==> src/rtl/vi_frame_sync.sv <==
// Frame synchronizer for the VI pulse train. It measures the pulse period and locks onto the
// recurring missing-pulse gap. Its outputs are a frame strobe, a slot index, a lock flag and an error strobe.
module vi_frame_sync #(
   parameter int PERIODS = 40,
   parameter int CNT_W   = 12
) (
   input  logic             clk,
   input  logic             rst,
   input  logic             iVI,
   output logic             oFrame,
   output logic [5:0]       oSlot,
   output logic             oLock,
   output logic             oErr,
   output logic [CNT_W-1:0] oPeriod
);

   typedef enum logic [1:0] {
      SEARCH = 2'd0,
      VERIFY = 2'd1,
      LOCK   = 2'd2
   } state_t;

   localparam logic [5:0] LAST_SLOT = 6'(PERIODS - 2);

   logic             sync1_r, sync2_r, sync3_r;
   logic [CNT_W-1:0] cnt_r;
   logic [CNT_W-1:0] period_r;
   logic             pvalid_r;
   logic [5:0]       slot_r;
   state_t           state_r;

   state_t           state_s;
   logic [5:0]       slot_s;
   logic             pvalid_s;
   logic [CNT_W-1:0] period_s;
   logic             frame_s;
   logic             err_s;

   logic             edge_s;
   logic             sat_s;
   logic             glitch_s;
   logic             gap_s;
   logic             timeout_s;
   logic [CNT_W+1:0] cnt_w_s;
   logic [CNT_W+1:0] i2_s;
   logic [CNT_W+1:0] p_w_s;
   logic [CNT_W+1:0] p3_s;

   // Interval classification uses two extra bits so that 2*I and 3*P cannot overflow.
   assign edge_s    = sync2_r & ~sync3_r;
   assign sat_s     = (cnt_r == {CNT_W{1'b1}});
   assign cnt_w_s   = {2'b00, cnt_r};
   assign i2_s      = {1'b0, cnt_r, 1'b0};
   assign p_w_s     = {2'b00, period_r};
   assign p3_s      = p_w_s + {1'b0, period_r, 1'b0};
   assign glitch_s  = (i2_s < p_w_s);
   assign gap_s     = (i2_s > p3_s);
   assign timeout_s = sat_s | (pvalid_r & (cnt_w_s >= p3_s));

   // Next-state, slot and strobe decode; a detected edge takes priority over the timeout.
   always_comb begin
      state_s  = state_r;
      slot_s   = slot_r;
      pvalid_s = pvalid_r;
      period_s = period_r;
      frame_s  = 1'b0;
      err_s    = 1'b0;
      if (edge_s) begin
         if (!pvalid_r) begin
            pvalid_s = 1'b1;
            period_s = cnt_r;
            state_s  = SEARCH;
            err_s    = (state_r != SEARCH);
         end else begin
            if (!glitch_s && !gap_s) begin
               period_s = cnt_r;
            end else begin
               period_s = period_r;
            end
            case (state_r)
               SEARCH: begin
                  if (glitch_s) begin
                     pvalid_s = 1'b0;
                  end else if (gap_s) begin
                     state_s = VERIFY;
                     slot_s  = 6'd0;
                  end else begin
                     slot_s = slot_r + 6'd1;
                  end
               end
               VERIFY, LOCK: begin
                  if (glitch_s) begin
                     state_s  = SEARCH;
                     err_s    = 1'b1;
                     pvalid_s = 1'b0;
                  end else if (gap_s) begin
                     if (slot_r == LAST_SLOT) begin
                        state_s = LOCK;
                        slot_s  = 6'd0;
                        frame_s = 1'b1;
                     end else if (state_r == VERIFY) begin
                        slot_s = 6'd0;
                        err_s  = 1'b1;
                     end else begin
                        state_s = SEARCH;
                        err_s   = 1'b1;
                     end
                  end else if (slot_r < LAST_SLOT) begin
                     slot_s = slot_r + 6'd1;
                  end else begin
                     state_s = SEARCH;
                     err_s   = 1'b1;
                  end
               end
               default: begin
                  state_s = SEARCH;
                  slot_s  = 6'd0;
               end
            endcase
         end
      end else if (timeout_s && (state_r != SEARCH)) begin
         state_s  = SEARCH;
         err_s    = 1'b1;
         pvalid_s = 1'b0;
      end else if (sat_s) begin
         pvalid_s = 1'b0;
      end else begin
         pvalid_s = pvalid_r;
      end
   end

   // Input synchronizer, edge-detect flop and saturating interval counter.
   always_ff @(posedge clk or posedge rst) begin
      if (rst) begin
         sync1_r <= 1'b0;
         sync2_r <= 1'b0;
         sync3_r <= 1'b0;
         cnt_r   <= {CNT_W{1'b0}};
      end else begin
         sync1_r <= iVI;
         sync2_r <= sync1_r;
         sync3_r <= sync2_r;
         if (edge_s) begin
            cnt_r <= CNT_W'(1);
         end else if (!sat_s) begin
            cnt_r <= cnt_r + CNT_W'(1);
         end else begin
            cnt_r <= cnt_r;
         end
      end
   end

   // Framing state and registered outputs; entering SEARCH clears the slot.
   always_ff @(posedge clk or posedge rst) begin
      if (rst) begin
         state_r  <= SEARCH;
         slot_r   <= 6'd0;
         pvalid_r <= 1'b0;
         period_r <= {CNT_W{1'b0}};
         oFrame   <= 1'b0;
         oErr     <= 1'b0;
         oLock    <= 1'b0;
         oSlot    <= 6'd0;
         oPeriod  <= {CNT_W{1'b0}};
      end else begin
         state_r  <= state_s;
         slot_r   <= ((state_s == SEARCH) && (state_r != SEARCH)) ? 6'd0 : slot_s;
         pvalid_r <= pvalid_s;
         period_r <= period_s;
         oFrame   <= frame_s;
         oErr     <= err_s;
         oLock    <= (state_s == LOCK);
         oSlot    <= (state_s == SEARCH) ? 6'd0 : slot_s;
         oPeriod  <= period_s;
      end
   end

endmodule
==> config.mk <==
export PLATFORM = ihp-sg13g2
export DESIGN_NAME = vi_frame_sync
export DESIGN_NICKNAME = d
export VERILOG_FILES = /design/src/rtl/vi_frame_sync.sv
export SDC_FILE = /design/constraint.sdc
export NUM_CORES = 1
export LEC_CHECK = 0
export ABC_AREA = 1
export BUFFER_PORTS_ARGS = -buffer_cell sg13g2_buf_2
export CAP_MARGIN = 10
export CORE_UTILIZATION = 40
export DETAILED_ROUTE_END_ITERATION = 6
export PLACE_DENSITY = 0.65
export SLEW_MARGIN = 20
export SYNTH_ARGS = -nofsm -noshare
export SYNTH_HDL_FRONTEND = slang
export SYNTH_SLANG_ARGS = --single-unit
==> constraint.sdc <==
create_clock -name clk -period 4.2 [get_ports clk]
set_input_delay 0.42 -clock clk [delete_from_list [all_inputs] [get_ports clk]]
set_output_delay 0.42 -clock clk [all_outputs]
set_load 0.005 [all_outputs]
==> ihp-sg13g2_excerpts/config.mk <==
# Some lines of ihp-sg13g2/config.mk
# A value set with ?= is a default, which the design's own settings replace.
export DONT_USE_CELLS += \
sg13g2_lgcp_1 \
sg13g2_sighold \
sg13g2_slgcp_1 \
sg13g2_dfrbp_2
export IO_PLACER_V ?= Metal2
export IO_PLACER_H ?= Metal3
export CORE_MARGIN ?= 17.5
export PLACE_DENSITY ?= 0.65
export MIN_ROUTING_LAYER    ?= Metal2
export MAX_ROUTING_LAYER    ?= Metal5
==> ihp-sg13g2_excerpts/tech.lef <==
# Some lines of ihp-sg13g2/lef/sg13g2_tech.lef
LAYER Metal1
  TYPE ROUTING ;
  DIRECTION HORIZONTAL ;
  PITCH 0.42 ;
  WIDTH 0.16 ;
END Metal1
LAYER Metal2
  TYPE ROUTING ;
  DIRECTION VERTICAL ;
  PITCH 0.48 ;
  WIDTH 0.20 ;
END Metal2
LAYER Metal3
  TYPE ROUTING ;
  DIRECTION HORIZONTAL ;
  PITCH 0.42 ;
  WIDTH 0.20 ;
END Metal3
LAYER Metal4
  TYPE ROUTING ;
  DIRECTION VERTICAL ;
  PITCH 0.48 ;
  WIDTH 0.20 ;
END Metal4
LAYER Metal5
  TYPE ROUTING ;
  DIRECTION HORIZONTAL ;
  PITCH 0.42 ;
  WIDTH 0.20 ;
END Metal5
# Some lines of ihp-sg13g2/lef/sg13g2_stdcell.lef
SITE CoreSite
  CLASS CORE ;
  SIZE 0.48 BY 3.78 ;
END CoreSite
==> ihp-sg13g2_excerpts/setRC.tcl <==
# Some lines of ihp-sg13g2/setRC.tcl
# kohm/um and pF/um, for estimates until the routed wires are extracted.
set_layer_rc -layer Metal2 -resistance 2.53519E-03 -capacitance 1.69121E-04
set_layer_rc -layer Metal3 -resistance 1.54329E-03 -capacitance 1.82832E-04
set_layer_rc -layer Metal4 -resistance 6.31424E-04 -capacitance 1.66454E-04
set_layer_rc -layer Metal5 -resistance 6.84051E-04 -capacitance 8.57431E-05
set_wire_rc -signal -resistance 2.07259E-03 -capacitance 1.73072E-04
set_wire_rc -clock -resistance 2.48603E-03 -capacitance 1.44812E-04
==> ihp-sg13g2_excerpts/cells.lib <==
/* Excerpt of the cell library that the flow read, with its values unchanged. Cells: for some kinds
   of gate, the type with the most instances after synthesis of run 1. It also covers part of the
   worst setup path after synthesis of run 1. Some of that path's arcs have their delay table, with
   only the index points near the path's slews and loads. Everything else is left out. */
/* ihp-sg13g2/lib/sg13g2_stdcell_typ_1p20V_25C.lib */
library (sg13g2_stdcell_typ_1p20V_25C) {
  delay_model : table_lookup;
  capacitive_load_unit (1,pf);
  leakage_power_unit : "1pW";
  time_unit : "1ns";
  voltage_unit : "1V";
  nom_temperature : 25;
  nom_voltage : 1.2;
  operating_conditions (sg13g2_stdcell_typ_1p20V_25C) {
    process : 1;
    temperature : 25;
    voltage : 1.2;
  }
  lu_table_template (TIMING_DELAY_7x7ds1) {
    variable_1 : input_net_transition;
    variable_2 : total_output_net_capacitance;
  }
  cell (sg13g2_buf_16) {
    area : 45.36;
    pin (X) {
      direction : "output";
      function : "A";
      max_capacitance : 4.8;
      timing () {
        related_pin : "A";
        timing_sense : positive_unate;
        timing_type : combinational;
        cell_fall (TIMING_DELAY_7x7ds1) {
          index_1 ("0.0186, 0.0966, 0.174");
          index_2 ("0.001, 0.3744, 0.624");
          values ( \
            "0.0631229, 0.12956, 0.165312", \
            "0.100157, 0.167888, 0.203552", \
            "0.124746, 0.194519, 0.230303" \
          );
        }
      }
    }
    pin (A) {
      direction : "input";
      capacitance : 0.0170499;
      rise_capacitance : 0.0173358;
      fall_capacitance : 0.016764;
    }
  }
  cell (sg13g2_dfrbpq_1) {
    area : 48.9888;
    pin (Q) {
      direction : "output";
      function : "IQ";
      max_capacitance : 0.3;
      timing () {
        related_pin : "CLK";
        timing_sense : non_unate;
        timing_type : rising_edge;
        cell_fall (TIMING_DELAY_7x7ds1) {
          index_1 ("0.0186, 0.0966");
          index_2 ("0.001, 0.0234");
          values ( \
            "0.154285, 0.209118", \
            "0.191894, 0.246853" \
          );
        }
      }
    }
    pin (CLK) {
      direction : "input";
      capacitance : 0.00276968;
      rise_capacitance : 0.00296935;
      fall_capacitance : 0.00253673;
    }
    pin (D) {
      direction : "input";
      capacitance : 0.00141962;
      rise_capacitance : 0.00140953;
      fall_capacitance : 0.00142972;
    }
    pin (RESET_B) {
      direction : "input";
      capacitance : 0.00508666;
      rise_capacitance : 0.00509659;
      fall_capacitance : 0.00507838;
    }
    ff (IQ,IQN) {
      clear : "RESET_B'";
      clocked_on : "CLK";
      next_state : "D";
    }
  }
  cell (sg13g2_inv_1) {
    area : 5.4432;
    cell_leakage_power : 63.0032;
    pin (Y) {
      direction : "output";
      function : "!(A)";
      max_capacitance : 0.3;
    }
    pin (A) {
      direction : "input";
      capacitance : 0.00286745;
      rise_capacitance : 0.0029192;
      fall_capacitance : 0.00281571;
    }
  }
  cell (sg13g2_nand2_1) {
    area : 7.2576;
    cell_leakage_power : 81.2456;
    pin (Y) {
      direction : "output";
      function : "!(A*B)";
      max_capacitance : 0.3;
    }
    pin (A) {
      direction : "input";
      capacitance : 0.00288593;
      rise_capacitance : 0.00292764;
      fall_capacitance : 0.00284422;
    }
    pin (B) {
      direction : "input";
      capacitance : 0.00297812;
      rise_capacitance : 0.00309603;
      fall_capacitance : 0.0028602;
    }
  }
  cell (sg13g2_nand2_2) {
    area : 10.8864;
    pin (Y) {
      direction : "output";
      function : "!(A*B)";
      max_capacitance : 0.6;
      timing () {
        related_pin : "A";
        timing_sense : negative_unate;
        timing_type : combinational;
        cell_rise (TIMING_DELAY_7x7ds1) {
          index_1 ("0.0186, 0.0966");
          index_2 ("0.001, 0.0468, 0.078");
          values ( \
            "0.0204448, 0.0866931, 0.130066", \
            "0.0389719, 0.129352, 0.17423" \
          );
        }
      }
    }
    pin (A) {
      direction : "input";
      capacitance : 0.00559162;
      rise_capacitance : 0.00568422;
      fall_capacitance : 0.00549903;
    }
    pin (B) {
      direction : "input";
      capacitance : 0.00571313;
      rise_capacitance : 0.00595231;
      fall_capacitance : 0.00547395;
    }
  }
  cell (sg13g2_nor2b_2) {
    area : 12.7008;
    pin (Y) {
      direction : "output";
      function : "!(A+!B_N)";
      max_capacitance : 0.6;
      timing () {
        related_pin : "A";
        timing_sense : negative_unate;
        timing_type : combinational;
        cell_fall (TIMING_DELAY_7x7ds1) {
          index_1 ("0.0966, 0.174");
          index_2 ("0.001, 0.0468");
          values ( \
            "0.0392955, 0.122412", \
            "0.0494213, 0.157155" \
          );
        }
      }
    }
    pin (A) {
      direction : "input";
      capacitance : 0.00567165;
      rise_capacitance : 0.00582798;
      fall_capacitance : 0.00551533;
    }
    pin (B_N) {
      direction : "input";
      capacitance : 0.00268047;
      rise_capacitance : 0.00272502;
      fall_capacitance : 0.00263592;
    }
  }
  cell (sg13g2_o21ai_1) {
    area : 9.072;
    cell_leakage_power : 126.64;
    pin (Y) {
      direction : "output";
      function : "!((A1+A2)*B1)";
      max_capacitance : 0.3;
      timing () {
        related_pin : "A2";
        timing_sense : negative_unate;
        timing_type : combinational;
        cell_rise (TIMING_DELAY_7x7ds1) {
          index_1 ("0.0186, 0.0966");
          index_2 ("0.001, 0.0234");
          values ( \
            "0.0584838, 0.216364", \
            "0.0878974, 0.251992" \
          );
        }
      }
    }
    pin (A1) {
      direction : "input";
      capacitance : 0.00337155;
      rise_capacitance : 0.00346418;
      fall_capacitance : 0.00327892;
    }
    pin (A2) {
      direction : "input";
      capacitance : 0.0033406;
      rise_capacitance : 0.00352754;
      fall_capacitance : 0.00315366;
    }
    pin (B1) {
      direction : "input";
      capacitance : 0.00320963;
      rise_capacitance : 0.00329962;
      fall_capacitance : 0.00311964;
    }
  }
}
Use of the excerpt's cells after synthesis of run 1
{"lib_cell": "nand2_1", "count": 103, "total_area_um2": 747.5}
{"lib_cell": "o21ai_1", "count": 57, "total_area_um2": 517.1}
{"lib_cell": "inv_1", "count": 53, "total_area_um2": 288.5}
{"lib_cell": "dfrbpq_1", "count": 45, "total_area_um2": 2204.5}
{"lib_cell": "nand2_2", "count": 24, "total_area_um2": 261.3}
{"lib_cell": "nor2b_2", "count": 9, "total_area_um2": 114.3}
{"lib_cell": "buf_16", "count": 2, "total_area_um2": 90.7}
{"lib_cell": "other types (22)", "count": 189, "total_area_um2": 1911.8}
{"lib_cell": "total", "count": 482, "total_area_um2": 6135.8}

Worst setup path after synthesis of run 1, arc by arc
Ideal clock, no wire load.
{"block": "synth_path_start", "kind": "register -> register", "launch_clock_arrival_ns": 0.0000}
{"lib_cell": "dfrbpq_1", "pins": "CLK -> Q", "edge_in_out": "rise -> fall", "input_transition_ns": 0.0000, "fanout": 2, "load_pF": 0.0218, "arc_delay_ns": 0.1961, "t_out_ns": 0.1961}
{"lib_cell": "buf_16", "pins": "A -> X", "edge_in_out": "fall -> fall", "input_transition_ns": 0.0740, "fanout": 8, "load_pF": 0.0292, "arc_delay_ns": 0.0945, "t_out_ns": 0.2906}
{"lib_cell": "xnor2_1", "pins": "A -> Y", "edge_in_out": "fall -> fall", "input_transition_ns": 0.0233, "fanout": 2, "load_pF": 0.0085, "arc_delay_ns": 0.1056, "t_out_ns": 0.3963}
{"lib_cell": "inv_2", "pins": "A -> Y", "edge_in_out": "fall -> rise", "input_transition_ns": 0.0701, "fanout": 3, "load_pF": 0.0119, "arc_delay_ns": 0.0483, "t_out_ns": 0.4446}
{"lib_cell": "nand2_2", "pins": "A -> Y", "edge_in_out": "rise -> fall", "input_transition_ns": 0.0405, "fanout": 1, "load_pF": 0.0032, "arc_delay_ns": 0.0386, "t_out_ns": 0.4832}
{"lib_cell": "o21ai_1", "pins": "A2 -> Y", "edge_in_out": "fall -> rise", "input_transition_ns": 0.0266, "fanout": 2, "load_pF": 0.0080, "arc_delay_ns": 0.1112, "t_out_ns": 0.5944}
{"lib_cell": "xnor2_1", "pins": "B -> Y", "edge_in_out": "rise -> rise", "input_transition_ns": 0.1159, "fanout": 4, "load_pF": 0.0139, "arc_delay_ns": 0.1632, "t_out_ns": 0.7576}
{"lib_cell": "xnor2_1", "pins": "B -> Y", "edge_in_out": "rise -> rise", "input_transition_ns": 0.1526, "fanout": 1, "load_pF": 0.0060, "arc_delay_ns": 0.1310, "t_out_ns": 0.8887}
{"lib_cell": "nand2_2", "pins": "B -> Y", "edge_in_out": "rise -> fall", "input_transition_ns": 0.0994, "fanout": 2, "load_pF": 0.0083, "arc_delay_ns": 0.0759, "t_out_ns": 0.9645}
{"lib_cell": "nor2_2", "pins": "B -> Y", "edge_in_out": "fall -> rise", "input_transition_ns": 0.0450, "fanout": 1, "load_pF": 0.0057, "arc_delay_ns": 0.0532, "t_out_ns": 1.0178}
{"lib_cell": "nand2_2", "pins": "A -> Y", "edge_in_out": "rise -> fall", "input_transition_ns": 0.0462, "fanout": 1, "load_pF": 0.0055, "arc_delay_ns": 0.0458, "t_out_ns": 1.0635}
{"lib_cell": "nand2_2", "pins": "A -> Y", "edge_in_out": "fall -> rise", "input_transition_ns": 0.0341, "fanout": 1, "load_pF": 0.0057, "arc_delay_ns": 0.0314, "t_out_ns": 1.0949}
{"lib_cell": "[... 4 more ...]"}
{"lib_cell": "nand2_2", "pins": "A -> Y", "edge_in_out": "rise -> fall", "input_transition_ns": 0.0281, "fanout": 1, "load_pF": 0.0055, "arc_delay_ns": 0.0405, "t_out_ns": 1.2809}
{"lib_cell": "nand2_2", "pins": "A -> Y", "edge_in_out": "fall -> rise", "input_transition_ns": 0.0313, "fanout": 6, "load_pF": 0.0204, "arc_delay_ns": 0.0532, "t_out_ns": 1.3341}
{"lib_cell": "nand2_2", "pins": "A -> Y", "edge_in_out": "rise -> fall", "input_transition_ns": 0.0586, "fanout": 8, "load_pF": 0.0334, "arc_delay_ns": 0.1172, "t_out_ns": 1.4513}
{"lib_cell": "nand3_1", "pins": "A -> Y", "edge_in_out": "fall -> rise", "input_transition_ns": 0.1158, "fanout": 1, "load_pF": 0.0057, "arc_delay_ns": 0.0708, "t_out_ns": 1.5220}
{"lib_cell": "nand2_2", "pins": "A -> Y", "edge_in_out": "rise -> fall", "input_transition_ns": 0.0582, "fanout": 1, "load_pF": 0.0055, "arc_delay_ns": 0.0493, "t_out_ns": 1.5713}
{"lib_cell": "nand2_2", "pins": "A -> Y", "edge_in_out": "fall -> rise", "input_transition_ns": 0.0362, "fanout": 1, "load_pF": 0.0057, "arc_delay_ns": 0.0320, "t_out_ns": 1.6033}
{"lib_cell": "nand2_2", "pins": "A -> Y", "edge_in_out": "rise -> fall", "input_transition_ns": 0.0370, "fanout": 1, "load_pF": 0.0055, "arc_delay_ns": 0.0431, "t_out_ns": 1.6464}
{"lib_cell": "nand2_2", "pins": "A -> Y", "edge_in_out": "fall -> rise", "input_transition_ns": 0.0324, "fanout": 2, "load_pF": 0.0058, "arc_delay_ns": 0.0312, "t_out_ns": 1.6775}
{"lib_cell": "nand3_1", "pins": "A -> Y", "edge_in_out": "rise -> fall", "input_transition_ns": 0.0325, "fanout": 1, "load_pF": 0.0036, "arc_delay_ns": 0.0642, "t_out_ns": 1.7417}
{"lib_cell": "buf_4", "pins": "A -> X", "edge_in_out": "fall -> fall", "input_transition_ns": 0.0573, "fanout": 7, "load_pF": 0.0205, "arc_delay_ns": 0.0946, "t_out_ns": 1.8363}
{"lib_cell": "nor2b_2", "pins": "A -> Y", "edge_in_out": "fall -> rise", "input_transition_ns": 0.0318, "fanout": 6, "load_pF": 0.0350, "arc_delay_ns": 0.1370, "t_out_ns": 1.9734}
{"lib_cell": "nor2b_2", "pins": "A -> Y", "edge_in_out": "rise -> fall", "input_transition_ns": 0.1600, "fanout": 1, "load_pF": 0.0014, "arc_delay_ns": 0.0486, "t_out_ns": 2.0219}
{"block": "synth_capture", "t_arrival_ns": 2.0219, "t_required_ns": 4.0773, "slack_ns": 2.0554}

==> results_dict.tcl, run 1 <==
set metrics [dict create \
    status "finished clean" \
    maxSlewHeadroom_pct 85.9 \
    synth-seq-cells 45 \
    avgSynthCellArea_um2 12.7 \
    synth_cells 482 \
    maxSlewViolCount 0 \
    cts_tree "done" \
    drt-total-wl_mm 10.7 \
    rsz0062_at_grt "false" \
    cts_resized 0 \
    wl_per_cell_um 20.8 \
    hp-start "sync1_r" \
    place_area_mm2 0.00615 \
    clockRootBuffer "buf_4" \
    crit_chain "buf_1 > xnor2_1 > inv_2 > nand2_2 > o21ai_1 > nand3_1 > nand3_1 > nand3_1 > nand2_2 > nand2_1 > a22oi_1 > inv_2 > nor2_1 > a21oi_2 > nand2_2 > nand2_2 > nand2_2 > inv_1 > o21ai_1 > buf_1 > buf_1 > nand2_1 > o21ai_1" \
    setup_viol 0 \
    reg2reg_from "period_r[4]" \
    maxCapViolCount 0 \
    final_common_cell "nand2_1" \
    hold_buffers 0 \
    hold_viol 0 \
    period_minus_slack_ns 2.85 \
    die_w_um 159 \
    numPortBuffers 23 \
    synth_cell_types 29 \
    first_global_vias 3013 \
    final_nets 518 \
    total_power_w 0.00165 \
    cp-end-kind "flip-flop" \
    path_clk_slew_ns 0.05 \
    ys_seq_area_share_pct 35.9 \
    cts_made_buffers 9 \
    synthSimpleGateAreaFrac_pct 33.2 \
    cp_data_arrival_time_ns 2.94 \
    synth_comb_area_leader "simple AND/OR/NAND/NOR gates" \
    postCtsSetupBuffers 0 \
    ant_nets 0 \
    syn2layout_area_growth_pct 2.63 \
    crit_top_cell "nand2_2" \
    fin_skew_ns 0.00984 \
    place.gp.congestion 0.469 \
    layout_common_cells "nand2_1 (103), o21ai_1 (57), inv_1 (56), dfrbpq_1 (45), nor2_1 (35)" \
    max_freq_mhz 351 \
    worstSkewPairLatency_ns 0.24 \
    grt_pass1_wl_mm 18.1 \
    ir_drop_mv 3.20 \
    cts.sinks 45 \
    power.density_mw_per_mm2 262 \
    fin_util_pct 42.2 \
    critPathLaunchType "flip-flop" \
    hold_class "flip-flop to flip-flop" \
    clk_path_buf_depth 2 \
    core_area_mm2 0.0149 \
    num_rows 32 \
    grt_usage_pct 5.98 \
    via_count 3075 \
    nWellTaps 0 \
    design_area_mm2 0.00630 \
    antenna_found_initial 0 \
    pin_count 24 \
    required_ns 4.30 \
    cp-startpoint "period_r[4]" \
    worstPathMaxFanout 8 \
    htreeDepth 3 \
    routed-wl-metal3_mm 4.59 \
    die_h_um 159 \
    first_iter_violations 205 \
    fin_hold_ws_ns 0.196 \
    synth_nets 485 \
    p_leak_nw 561 \
    vias_per_cell 5.96 \
    fin_setup_tns_ns 0 \
    cp_slowest_stage_delay_ns 0.27 \
    ys_warn_count 1 \
    first_pass_iters 4 \
    overflow 0 \
    final.period_utilization_pct 67.7 \
    crit_family "simple AND/OR/NAND/NOR gates" \
    synthXorXnorAreaFrac_pct 4.49 \
    setup.worst_path.class "flip-flop to flip-flop" \
    crit_buf_inv 6 \
    seqCellArea_mm2 0.00220 \
    drv_fanout 0 \
    wl_metal4_um 355 \
    crit_slowest_cell "o21ai_1" \
    worst_pin_slew_ns 0.353 \
    multi_input_area_mm2 0.00324 \
    grt_max_degree 9 \
    synthMuxAreaShare_pct 0 \
    drive_gt1_share_pct 18.2 \
    dieArea_mm2 0.0252 \
    start_util_pct 41.1 \
    wirelength_metal2_mm 5.79 \
    antenna_cells 0 \
    dp_hpwl_mm 8.47 \
    drc 0 \
    fillers 965 \
    syn_area_mm2 0.00614 \
    synth-compound-area-share_pct 15.1 \
]
==> metal layers <==
layer   global-route usage, %  vias up  share of wire (%)
Metal1                      -     1641                  -
Metal2                   15.6     1375                 54
Metal3                   9.10       59                 43
Metal4                 0.0357        0                3.3
Metal5                      0        -                  0
==> flip-flops by register name, summed over array words and instances, names as in the netlist <==
register / cells
cnt_r: 12
period_r: 12
oSlot: 6
slot_r: 6
state_r: 2
oErr: 1
oFrame: 1
oLock: 1
pvalid_r: 1
sync1_r: 1
sync2_r: 1
sync3_r: 1
==> worst reg2reg max path, stage delays in order, from the launching register on <==
cell and delay [ns]:
dfrbpq_1 0.22, buf_1 0.17, xnor2_1 0.12, inv_2 0.06, nand2_2 0.04, o21ai_1 0.13, nand3_1 0.13, nand3_1 0.09
nand3_1 0.15, nand2_2 0.06, nand2_1 0.06, a22oi_1 0.10, inv_2 0.06, nor2_1 0.07, a21oi_2 0.04, nand2_2 0.08
nand2_2 0.16, nand2_2 0.10, inv_1 0.06, o21ai_1 0.27, buf_1 0.24, buf_1 0.18, nand2_1 0.07, o21ai_1 0.05
==> worst paths after layout <==
| path | end | slack (ns) | cells after the start |
|---|---|---|---|
| worst max-delay path | period_r[2] | 1.35 | 23 |
| max in group asynchronous | period_r[7] | 2.93 | 5 |
| worst max register to register | period_r[2] | 1.35 | 23 |
| worst min register to register | sync2_r | 0.20 | 0 |
| min in group asynchronous | slot_r[1] | 0.50 | 2 |
| worst min-delay path | sync2_r | 0.20 | 0 |
==> final cells by class <==
class	count	share of cell area, %
clock buffer	9	2.07
inverter	64	5.85
clock inverter	3	0.259
sequential	45	35.0
multi-input combinational	354	51.4
timing repair buffer	41	5.39
==> synthesized netlist by cell type, drive strengths merged <==
library cell  count  area [um2]
nand4             3        32.7
and2              7        63.5
inv              64         368
a21o              2        25.4
nand3            28         254
o21ai            57         517
nor2             48         396
a22oi            14         152
nor2b            15         169
xnor2            13         189
nor4              2        32.7
or2               1        9.07
nand2b            5        45.4
buf              19         325
nand2           127        1010
nor3              3        27.2
a21oi            23         230
dfrbpq           45        2200
xor2              6        87.1
==> per-stage QoR <==
stage,setup slack [ns],cells
2_1_floorplan,2.06,482
3_3_place_gp,1.50,504
3_5_place_dp,1.38,504
4_1_cts,1.34,516
5_1_grt,0.952,516
6_report,1.35,516
==> kinds of logic after synthesis <==
kind of cell,count (synthesis)
buf+inv,83
simple gates,239
xor+xnor,19
compound gates,96
flops,45
==> power breakdown <==
part           internal (W)  switching (W)  total [W]
clock network     0.0000810      0.0000987   0.000180
logic              0.000272       0.000475   0.000747
registers          0.000671      0.0000495   0.000720
Power figures use the tool's default switching activity.
==> run 2: changes to the inputs <==
- clock period: 4.2 -> 2.87 ns (I/O delays scaled with it)
==> run 2 against run 1 <==
Against the previous run:
- non-clock buffer count increased by 7
- wire length increased by 0.13%
- maximum frequency rose by 12%
- clock-buffer cell count stayed put
- setup slack worse by 1.0 ns
- clock power is 49% higher
- sequential power increased by 46%
- global-route usage barely moved
- largest cell class unchanged
==> results_dict.tcl, run 2 (synthesized netlist as in run 1, its figures left out) <==
set metrics [dict create \
    final_common_cell "nand2_1" \
    max_freq_mhz 395 \
    cts_made_buffers 9 \
    reg2regPathDepth 28 \
    clockRootBuffer "buf_4" \
    critPathLaunchType "flip-flop" \
    fin_skew_ns 0.00636 \
    wl_metal4_um 442 \
    die_h_um 159 \
    vias_per_cell 5.83 \
    start_util_pct 41.1 \
    cp_slowest_stage_delay_ns 0.21 \
    antenna_found_initial 0 \
    die_w_um 159 \
    place.gp.congestion 0.467 \
    grt_max_degree 9 \
    final_nets 525 \
    worst_pin_slew_ns 0.306 \
    ir_drop_mv 3.99 \
    cts.sinks 45 \
    antenna_cells 0 \
    nWellTaps 0 \
    cp-end-kind "flip-flop" \
    first_pass_iters 4 \
    dieArea_mm2 0.0252 \
    numPortBuffers 23 \
    via_count 3050 \
    p_leak_nw 555 \
    fillers 956 \
    reg2reg_from "period_r[1]" \
    pin_count 24 \
    grt_usage_pct 5.95 \
    top_regs "cnt_r (12), period_r (12)" \
    maxCapViolCount 0 \
    hold_end "sync1_r" \
    clk_path_buf_depth 2 \
    drv_fanout 0 \
    hold_viol 0 \
    path_clk_slew_ns 0.05 \
    r2r_end "oSlot[1]" \
    worstSkewPairLatency_ns 0.23 \
    maxUsedRoutingLayer "Metal4" \
    dpl.cell_count 507 \
    drive_gt1_share_pct 18.7 \
    dp_hpwl_mm 8.42 \
    multi_input_area_mm2 0.00324 \
    cts_tree "done" \
    hp-start "iVI" \
    hold_path_depth 1 \
    first_global_vias 2998 \
    setup.worst_path.class "flip-flop to flip-flop" \
    final.period_utilization_pct 88.2 \
    finalWorstSetupSlack_ns 0.340 \
    wl_per_cell_um 20.6 \
    worstPathMaxFanout 7 \
    power.density_mw_per_mm2 385 \
    layout_common_cells "nand2_1 (103), o21ai_1 (57), inv_1 (56), dfrbpq_1 (45), nor2_1 (35)" \
    hold_class "primary input to flip-flop" \
    status "finished clean" \
    crit_slowest_cell "dfrbpq_1" \
    cp_data_arrival_time_ns 2.64 \
    finalNonFillerCells 523 \
    routed-wl-metal3_mm 4.46 \
    rsz0062_at_grt "false" \
    fin_setup_tns_ns 0 \
    drc 0 \
    period_minus_slack_ns 2.53 \
    place_ws_ns 0.266 \
    htreeDepth 3 \
    ant_nets 0 \
    wirelength_metal2_mm 5.85 \
    core_area_mm2 0.0149 \
    grt_pass1_wl_mm 17.9 \
    overflow 0 \
    setup_viol 0 \
    required_ns 2.98 \
    reg2reg_setup_slack_ns 0.34 \
    maxSlewViolCount 0 \
    syn2layout_area_growth_pct 3.90 \
    maxSlewHeadroom_pct 87.8 \
    num_rows 32 \
    seqCellArea_mm2 0.00220 \
    drt-total-wl_mm 10.8 \
    crit_top_cell "nand2_2" \
    first_iter_violations 203 \
]
==> run 2: cell type report <==
| type | instances | area share (%) |
|---|---|---|
| flip-flops and latches | 45 | 34.6 |
| clock buffers | 9 | 2.05 |
| multi-input cells | 354 | 50.8 |
| clock inverters | 3 | 0.256 |
| repair buffers | 48 | 6.55 |
| inverters | 64 | 5.78 |
==> run 2: how the worst max path moves through the flow <==
| stage | from | cells past startpoint | to | slack (ns) |
|---|---|---|---|---|
| after floorplan | period_r[5] | 27 | slot_r[0] | 0.73 |
| after detailed placement | period_r[1] | 28 | slot_r[5] | 0.27 |
| after CTS | period_r[1] | 28 | slot_r[5] | 0.24 |
| after global placement | period_r[3] | 24 | slot_r[3] | 0.38 |
| final | period_r[1] | 28 | oSlot[1] | 0.34 |
| after global routing | period_r[2] | 24 | oSlot[1] | 0.08 |
==> run 2: power breakdown <==
part           switching [W]  internal [W]  total [W]
logic               0.000706      0.000429    0.00114
clock network       0.000150      0.000119   0.000269
registers          0.0000702      0.000981    0.00105
==> run 2: timing repair <==
action,CTS,global route
setup buffers,0,4
setup endpoints to repair,0,10
hold buffers,0,0
gates resized for setup,0,1
==> run 2: worst max-delay path: cells and delay by family, from the launching register on <==
family	cells	cell delay [ns]
buffers and inverters	4	0.52
DFF	1	0.21
AOI/OAI and AO/OA	1	0.10
xor gates and xnor gates	1	0.10
and+or+nand+nor	22	1.49
==> run 2: routing by layer <==
| metal | track usage, % | vias to the layer above |
|---|---|---|
| Metal5 | 0 | - |
| Metal4 | 0 | 0 |
| Metal3 | 8.74 | 76 |
| Metal2 | 15.9 | 1318 |
| Metal1 | - | 1656 |
==> run 2: metrics by stage <==
step                utilization, %  hold slack, ns  power (W)  instance area (um2)
floorplan                        -           0.184    0.00195                 6140
global placement              41.4           0.185    0.00213                 6170
detailed placement            41.4           0.184    0.00215                 6170
CTS                           42.4           0.130    0.00243                 6320
global route                  42.7           0.111    0.00265                 6380
finish                        42.7           0.145    0.00246                 6380
==> run 3: changes to the inputs <==
- REMOVE_ABC_BUFFERS: unset -> 1
==> run 3 against run 2 <==
Against the previous run:
- sequential cell count unchanged
- clock-buffer cell count is the same
- clock power fell by 3%
- critical endpoint is now period_r[4]
- highest routed layer unchanged
==> results_dict.tcl, run 3 (synthesized netlist as in run 1, its figures left out) <==
set metrics [dict create \
    status "finished clean" \
    die_h_um 159 \
    maxCapViolCount 0 \
    drc 0 \
    hp-start "iVI" \
    hold_end "sync1_r" \
    critPathLaunchType "flip-flop" \
    final_common_cell "nand2_1" \
    cp-end-kind "flip-flop" \
    finalWorstSetupSlack_ns 0.263 \
    syn2layout_area_growth_pct 3.02 \
    first_global_vias 3023 \
    p_leak_nw 554 \
    hold_viol 0 \
    drive_gt1_share_pct 18.3 \
    grt_max_degree 9 \
    worstSkewPairLatency_ns 0.23 \
    vias_per_cell 5.83 \
    max_freq_mhz 384 \
    via_count 3026 \
    cts_made_buffers 9 \
    num_rows 32 \
    reg2reg_from "period_r[4]" \
    setup.worst_path.class "flip-flop to flip-flop" \
    maxSlewViolCount 0 \
    first_iter_violations 207 \
    dp_hpwl_mm 8.49 \
    drv_fanout 0 \
    antenna_cells 0 \
    design_area_mm2 0.00632 \
    path_clk_slew_ns 0.04 \
    place_area_mm2 0.00617 \
    clockRootBuffer "buf_4" \
    total_power_w 0.00239 \
    hold_path_depth 1 \
    r2r_end "period_r[4]" \
    antenna_found_initial 0 \
    final_nets 521 \
    hold_class "primary input to flip-flop" \
    top_regs "cnt_r (12), period_r (12)" \
    grt_usage_pct 5.89 \
    dieArea_mm2 0.0252 \
    grt_pass1_wl_mm 17.8 \
    die_w_um 159 \
    numPortBuffers 23 \
    drt-total-wl_mm 10.7 \
    setup_viol 0 \
    place_ws_ns 0.237 \
    overflow 0 \
    start_util_pct 41.1 \
    required_ns 2.97 \
    htreeDepth 3 \
    power.density_mw_per_mm2 378 \
    hold_buffers 0 \
    postCtsSetupBuffers 0 \
    maxSlewHeadroom_pct 86.5 \
    fin_setup_tns_ns 0 \
    pin_count 24 \
    worstPathMaxFanout 8 \
    reg2reg_setup_slack_ns 0.26 \
    first_pass_iters 4 \
    cts_tree "done" \
    place.gp.congestion 0.476 \
    ir_drop_mv 15.5 \
    rsz0062_at_grt "false" \
    cp_data_arrival_time_ns 2.71 \
    final.period_utilization_pct 90.8 \
    layout_common_cells "nand2_1 (103), o21ai_1 (57), inv_1 (56), dfrbpq_1 (45), nor2_1 (35)" \
    wl_per_cell_um 20.6 \
    cts.sinks 45 \
    clk_path_buf_depth 2 \
    core_area_mm2 0.0149 \
    nWellTaps 0 \
    reg2regPathDepth 23 \
    ant_nets 0 \
    fin_hold_ws_ns 0.146 \
    worst_pin_slew_ns 0.339 \
    period_minus_slack_ns 2.61 \
    fin_skew_ns 0.00857 \
]
[run 3: metrics by stage]
step | cells | utilization, %
floorplan | 463 | -
global placement | 507 | 41.4
detailed placement | 507 | 41.4
CTS | 519 | 42.4
global route | 519 | 42.4
finish | 519 | 42.4
[run 3: area by class of cell]
| class | instances | area [um2] |
|---|---|---|
| clock buffers | 9 | 131 |
| clock inverters | 3 | 16.3 |
| fillers | 983 | 8600 |
| inverters | 64 | 368 |
| multi-input cells | 354 | 3240 |
| flip-flops and latches | 45 | 2200 |
| repair buffers | 44 | 363 |
[run 3: power breakdown]
| part | total (W) | internal [W] | switching (W) |
|---|---|---|---|
| clock network | 0.000262 | 0.000118 | 0.000143 |
| logic | 0.00107 | 0.000403 | 0.000671 |
| registers | 0.00105 | 0.000981 | 0.0000701 |
| total | 0.00239 | 0.00150 | 0.000884 |
[run 3: timing repair]
| item | CTS | global route |
|---|---|---|
| setup endpoints to repair | 0 | 4 |
| resized for setup | 0 | 1 |
| hold endpoints to repair | 0 | 0 |
[run 3: worst max path at each step]
stage,depth (start not counted),to,start
floorplan,22,period_r[0],period_r[5]
global route,22,slot_r[0],period_r[4]
CTS,23,period_r[7],period_r[4]
finish,23,period_r[4],period_r[4]
detailed placement,23,period_r[7],period_r[4]
global placement,23,period_r[7],period_r[4]
[run 3: layer usage]
metal / wire [um] / GRT usage, % / vias up
Metal4: 462 / 0.196 / 0
Metal5: 0 / 0 / -
Metal2: 5710 / 14.8 / 1318
Metal1: - / - / 1643
Metal3: 4520 / 9.23 / 65
[run 3: worst max-delay path, stage by stage, from the launching register on]
cell	delay [ns]
dfrbpq_1	0.20
buf_1	0.17
inv_1	0.08
nand2_1	0.07
nand2_2	0.06
o21ai_1	0.16
nand3_1	0.16
nand3_1	0.09
nand3_1	0.16
nand2_2	0.06
nand2_1	0.05
a22oi_1	0.11
inv_2	0.06
nor2_1	0.08
a21oi_2	0.05
nand2_2	0.08
nand2_2	0.14
nand2_2	0.09
inv_1	0.05
o21ai_1	0.11
buf_2	0.15
buf_1	0.17
nand2_1	0.08
o21ai_1	0.04
